**src/rtl/screen_arbiter.sv**
```systemverilog
// screen_arbiter: two-client round-robin arbiter in front of the single
// screen_writer port. Ownership runs from grant to the writer's done, so a
// bounding-box pass is never interleaved with another client's pass.
module screen_arbiter #(
    parameter int WIDTH        = 8,
    parameter int COLOUR_WIDTH = 3
) (
    input  logic                    clock,
    input  logic                    resetn,
    // client 0
    input  logic                    c0_screen_start,
    input  logic [COLOUR_WIDTH-1:0] c0_new_screen_colour,
    input  logic [WIDTH-1:0]        c0_screen_x_min,
    input  logic [WIDTH-1:0]        c0_screen_y_min,
    input  logic [WIDTH-1:0]        c0_screen_x_range,
    input  logic [WIDTH-1:0]        c0_screen_y_range,
    output logic                    c0_screen_done,
    // client 1
    input  logic                    c1_screen_start,
    input  logic [COLOUR_WIDTH-1:0] c1_new_screen_colour,
    input  logic [WIDTH-1:0]        c1_screen_x_min,
    input  logic [WIDTH-1:0]        c1_screen_y_min,
    input  logic [WIDTH-1:0]        c1_screen_x_range,
    input  logic [WIDTH-1:0]        c1_screen_y_range,
    output logic                    c1_screen_done,
    // broadcast back to both clients
    output logic [WIDTH-1:0]        cl_screen_x,
    output logic [WIDTH-1:0]        cl_screen_y,
    output logic [COLOUR_WIDTH-1:0] cl_old_screen_colour,
    // writer side
    output logic                    screen_start,
    output logic [COLOUR_WIDTH-1:0] new_screen_colour,
    output logic [WIDTH-1:0]        screen_x_min,
    output logic [WIDTH-1:0]        screen_y_min,
    output logic [WIDTH-1:0]        screen_x_range,
    output logic [WIDTH-1:0]        screen_y_range,
    input  logic [WIDTH-1:0]        screen_x,
    input  logic [WIDTH-1:0]        screen_y,
    input  logic [COLOUR_WIDTH-1:0] old_screen_colour,
    input  logic                    screen_done,
    // status
    output logic [1:0]              grant,
    output logic                    busy
);

    typedef enum logic [1:0] {S_IDLE = 2'd0, S_OWN0 = 2'd1, S_OWN1 = 2'd2} state_t;

    state_t state, next_state;
    logic   last;   // client served most recently
    logic   sent;   // writer has seen a forwarded start in this ownership
    logic   done_ok;

    // a done only counts once the writer has actually been started
    assign done_ok = screen_done & sent;

    // writer read-back is shared by both clients regardless of owner
    assign cl_screen_x          = screen_x;
    assign cl_screen_y          = screen_y;
    assign cl_old_screen_colour = old_screen_colour;

    // state, round-robin pointer and start-seen flag
    always_ff @(posedge clock or negedge resetn) begin
        if (!resetn) begin
            state <= S_IDLE;
            last  <= 1'b1;
            sent  <= 1'b0;
        end else begin
            state <= next_state;
            if (next_state == S_IDLE)
                sent <= 1'b0;
            else if (state != S_IDLE && screen_start)
                sent <= 1'b1;
            if (done_ok && state == S_OWN0)
                last <= 1'b0;
            else if (done_ok && state == S_OWN1)
                last <= 1'b1;
        end
    end

    // grant on request from idle; release only on the writer's done
    always_comb begin
        next_state = state;
        case (state)
            S_IDLE: begin
                if (c0_screen_start && c1_screen_start)
                    next_state = last ? S_OWN0 : S_OWN1;
                else if (c0_screen_start)
                    next_state = S_OWN0;
                else if (c1_screen_start)
                    next_state = S_OWN1;
            end
            S_OWN0:  if (done_ok) next_state = S_IDLE;
            S_OWN1:  if (done_ok) next_state = S_IDLE;
            default: next_state = S_IDLE;
        endcase
    end

    // route the owner's request/window to the writer and the done back to it
    always_comb begin
        screen_start      = 1'b0;
        new_screen_colour = '0;
        screen_x_min      = '0;
        screen_y_min      = '0;
        screen_x_range    = '0;
        screen_y_range    = '0;
        c0_screen_done    = 1'b0;
        c1_screen_done    = 1'b0;
        grant             = 2'b00;
        busy              = 1'b0;
        case (state)
            S_OWN0: begin
                screen_start      = c0_screen_start;
                new_screen_colour = c0_new_screen_colour;
                screen_x_min      = c0_screen_x_min;
                screen_y_min      = c0_screen_y_min;
                screen_x_range    = c0_screen_x_range;
                screen_y_range    = c0_screen_y_range;
                c0_screen_done    = done_ok;
                grant             = 2'b01;
                busy              = 1'b1;
            end
            S_OWN1: begin
                screen_start      = c1_screen_start;
                new_screen_colour = c1_new_screen_colour;
                screen_x_min      = c1_screen_x_min;
                screen_y_min      = c1_screen_y_min;
                screen_x_range    = c1_screen_x_range;
                screen_y_range    = c1_screen_y_range;
                c1_screen_done    = done_ok;
                grant             = 2'b10;
                busy              = 1'b1;
            end
            default: ;
        endcase
    end

endmodule

```
**config.mk**
```make
export PLATFORM = asap7
export DESIGN_NAME = screen_arbiter
export DESIGN_NICKNAME = d
export VERILOG_FILES = /design/src/rtl/screen_arbiter.sv
export SDC_FILE = /design/constraint.sdc
export NUM_CORES = 1
export LEC_CHECK = 0
export BUFFER_PORTS_ARGS = -buffer_cell BUFx2_ASAP7_75t_R
export CAP_MARGIN = 20
export CORE_MARGIN = 1
export CORE_UTILIZATION = 25
export CORNER = BC
export DETAILED_ROUTE_END_ITERATION = 8
export GPL_ROUTABILITY_DRIVEN = 0
export PLACE_DENSITY = 0.89
export SLEW_MARGIN = 20
export SYNTH_ARGS = -nofsm -noshare
export SYNTH_HDL_FRONTEND = slang
export SYNTH_SLANG_ARGS = --single-unit
```
**constraint.sdc**
```tcl
# times in ps, capacitances in fF
create_clock -name clock -period 140 [get_ports clock]
set_input_delay 7 -clock clock [delete_from_list [all_inputs] [get_ports clock]]
set_output_delay 7 -clock clock [all_outputs]
set_load 1 [all_outputs]
```
# After elaboration in Yosys (flattened, before gate mapping)
# Index checks and enable logic that the tools add are counted.
[totals]
register_bits = 4
output_inout_bits = 60
inputBits = 94
word_cells = 36
[op_classes]
bitwise_logic = 1
n_eq_ne = 2
muxes = 20
reduce_logical = 10
[ops]
columns = ["op", "n"]
rows = [
  ["case mux 8 bit (2 select lines)", 4],
  ["two-way mux 2 bit", 5],
  ["case mux 2 bit (2 select lines)", 2],
  ["two-way mux 1 bit", 7],
  ["case mux 3 bit (2 select lines)", 1],
  ["nonzero test 2 bit", 3],
  ["logical AND 1 bit", 4],
  ["zero test 2 bit", 2],
  ["== test 2 x 1 -> 1 bit (second input constant)", 1],
  ["== test 2 bit (second input constant)", 1],
  ["case mux 1 bit (2 select lines)", 1],
  ["OR reduction 2 bit", 1],
  ["AND 1 bit", 1],
]

# Longest topological paths before layout
[logic_depth]
ltp_word = 6
ltp_mapped = 5
depth_no_buf = 4

# Worst setup path before layout
# OpenSTA, ideal clock, no wires.
[synth_timing]
path_kind = "reg-to-output"
startpoint = "reg state[0]"
endpoint = "out screen_x_min[0]"
arrival_ps = 132.8
path_stages_with_launch = 6
path_buffers = 2
path_slack_ps = 0.2
t_required_ps = 133.0
path_cell_list = "DFFASRHQNx1 INVx2 NOR2x1 BUFx3 BUFx2 AO22x2"
[synth_via]
elab_chain_cells = 2
elab_cells_between_ends = 3
classes_between = "2 x eq/ne; 1 x mux"
[synth_rtl]
columns = ["item", "line", "rtl"]
rows = [
  ["start: declaration", "48", "state_t state, next_state;"],
  ["start signal: assignment", "68", "state <= next_state;"],
  ["== test 2 bit or == test 2 x 1 -> 1 bit (tied branches)", "110", "case (state)"],
  ["case mux 8 bit (2 select lines) *", "110", ""],
  ["end: declaration", "33", "output logic [WIDTH-1:0] screen_x_min,"],
]
# Every way passes the cells marked *; elsewhere a longest branch is shown, timed or not.

# Final worst setup path
[layout_timing]
startpoint = "reg state[0]"
endpoint = "out screen_y_min[3]"
[layout_via]
elab_chain_cells = 2
elab_cells_between_ends = 3
classes_between = "2 x eq/ne; 1 x mux"
[layout_rtl]
columns = ["item", "line", "rtl"]
rows = [
  ["== test 2 bit or == test 2 x 1 -> 1 bit (tied branches)", "110", ""],
  ["case mux 8 bit (2 select lines) *", "110", ""],
  ["end: declaration", "34", "output logic [WIDTH-1:0] screen_y_min,"],
]
# Marks and branches as above.

==> results.json <==
{
  "synthTopCellsByArea": "AO22x1, BUFx2, AO22x2, DFFASRHQNx1, AND2x2",
  "grt_max_degree": 14,
  "status": "finished, violations left",
  "vias": 1453,
  "dpl_cell_area_um2": 18.6,
  "synth.most_common_cell": "BUFx2",
  "drcViolationCount": 0,
  "fin_ws_ps": -24.1,
  "drt-initial-drc-count": 36,
  "ir_drop_uv": 13300,
  "power_per_cell_area_nw_per_um2": 56200,
  "synthArstFlopShare": 1.00,
  "power_frac_comb": 0.891,
  "finalSetupViolations": 43,
  "final_max_slew_viol_count": 0,
  "design.die.area_um2": 70.9,
  "grt_pass1_vias": 1503,
  "finalNetCount": 296,
  "violations": "setup timing",
  "core_area_um2": 39.6,
  "grt_overflow_total": 0,
  "layout-drive-gt1-share": 0.870,
  "ys.flop_type": "DFFASRHQNx1",
  "relSlewSlack": 0.890,
  "num-fill-cells": 199,
  "multi_input_area_um2": 6.87,
  "clockRootBuffer": "BUFx2",
  "tightest_slew_ps": 35.2,
  "dp_hpwl_um": 367,
  "final_util": 0.540,
  "first_pass_iters": 3,
  "insertion_delay_ps": 25,
  "initial_core_util": 0.261,
  "n_antenna_cell": 0,
  "postRouteAntennaNets": 0,
  "ys_types": 19,
  "rows": 23,
  "htree_num_levels": 1,
  "synth_top_area_share": 0.318,
  "areaGrowthSynthToFinish_pct": 107,
  "fin_crit_sh": 1.17,
  "worst_setup_path_start_kind": "flip-flop",
  "postSynthCellCount": 88,
  "critPathKind": "flip-flop to output port",
  "period_needed_ps": 164,
  "cts_buffer_depth": 2,
  "clock_skew_ps": 0.712,
  "crit_arrival_ps": 157,
  "ys_seq_area_frac": 0.147,
  "grt_usage": 0.0746,
  "tritoncts": "built",
  "portBuffers": 115,
  "synth_area_um2": 10.3,
  "die_x_um": 8.42,
  "p_clk_frac": 0.037,
  "cts_buffers": 3,
  "ys_seq_elements": 4,
  "sequentialPowerShare": 0.072,
  "cellLeakagePower_nw": 12.6,
  "seq_area_um2": 1.52,
  "worstPathRequired_ps": 133,
  "die_h_um": 8.42,
  "yosysWarnings": 1,
  "switchingPower_mw": 0.423,
  "fin_setup_tns_ps": -921,
  "drv_cap": 0,
  "hold_viol": 0,
  "hp-class": "primary input to flip-flop",
  "p_int_mw": 0.777,
  "grt_setup_unrepaired": "true",
  "routed_wl_um": 468,
  "pre_cts_slack_ps": -0.382,
  "fin_area_um2": 21.4,
  "path_max_fanout": 13,
  "wl_per_cell_um": 1.90,
  "grt_pass1_wl_um": 660,
  "cp-end-kind": "output port",
  "cts_sinks": 4,
  "synth.avg_cell_area_um2": 0.117,
  "max_freq_mhz": 6090,
  "sw_frac_of_total": 0.353,
  "clk_pin_slew_ps": 7,
  "synth_common_cells": "BUFx2, AO22x1, AO22x2",
  "yosysTopAreaCell": "AO22x1",
  "via_per_inst": 5.91,
  "io_pins": 154
}
==> worst paths after layout <==
check | from | end | depth (start not counted) | slack [ps]
hold reg to reg | last$_DFFE_PN1P_ | last$_DFFE_PN1P_ | 1 | 50
setup / recovery | state[0]$_DFF_PN0_ | screen_y_min[3] | 5 | -24
max in group asynchronous | resetn | last$_DFFE_PN1P_ | 4 | 110
hold / removal | c0_screen_start | state[0]$_DFF_PN0_ | 2 | 2
min in group asynchronous | resetn | sent$_DFFE_PN0P_ | 4 | 11
setup reg to reg | state[1]$_DFF_PN0_ | sent$_DFFE_PN0P_ | 6 | -18
==> power groups by stage <==
stage	Combinational, mW	Clock, mW	Sequential, mW
after floorplan	0.458	0	0.0894
after global placement	0.761	0	0.0901
after detailed placement	0.770	0	0.0912
after CTS	0.997	0.0452	0.0856
after global routing	1.11	0.0474	0.0871
final	1.07	0.0448	0.0859
==> sequential cells by signal, summed over array words and instances, names as in the netlist <==
signal / cells
state: 2
sent: 1
last: 1
==> stage by stage <==
step                hold slack [ps]  cells  power, mW
detailed placement             5.35    229      0.861
floorplan                     -18.8     91      0.547
global placement               4.62    229      0.851
CTS                            1.77    243       1.13
global route                  0.805    246       1.24
finish                         2.35    246       1.20
==> placed cells by master, fill, tap and decap left out, types with 2 or more instances in the layout <==
master       count
BUFx2           85
AO22x2          26
BUFx6f           7
BUFx3           44
TIEHIx1          4
INVx1            2
AO22x1          10
AND2x2           3
DFFASRHQNx1      4
NAND2x1          3
AND2x4           2
==> layer usage <==
metal | vias up | track usage | wire [um]
M1 | 535 | - | -
M2 | 655 | 0.125 | 133
M3 | 141 | 0.145 | 193
M4 | 118 | 0.0360 | 54
M5 | 4 | 0.0649 | 86
M6 | 0 | 0.000936 | 0
M7 | - | 0 | 0
==> worst max-delay path, cell delays in order, from the launching register on <==
cell,delay [ps]
DFFASRHQNx1,45
INVx2,14
NOR2x2,17
BUFx6f,20
AO22x2,20
BUFx3,13
==> logic make-up (layout without fill, tap and decap cells) <==
kind of cell           after synthesis  after routing  synth area share
DFF                                  4              4             0.147
AOI/OAI and AO/OA                   42             42             0.543
other                                1              4           0.00424
and+or+nand+nor                     10             10            0.0849
buffers and inverters               31            140             0.221
==> final cells by class <==
class	count	area share
multi-input combinational	52	0.321
sequential	4	0.0709
tie	4	0.00819
clock buffer	3	0.0102
inverter	3	0.00682
tap	46	0.0628
timing repair buffer	134	0.520
==> repair_timing <==
action	4_1_cts	5_1_grt
cloned	3	1
endpoints found under the hold margin	4	0
endpoints found under the setup margin	42	43
hold buffers	3	0
pin swaps	10	2
setup buffers	5	2
resized for setup	49	16
Power figures use the tool's default switching activity.
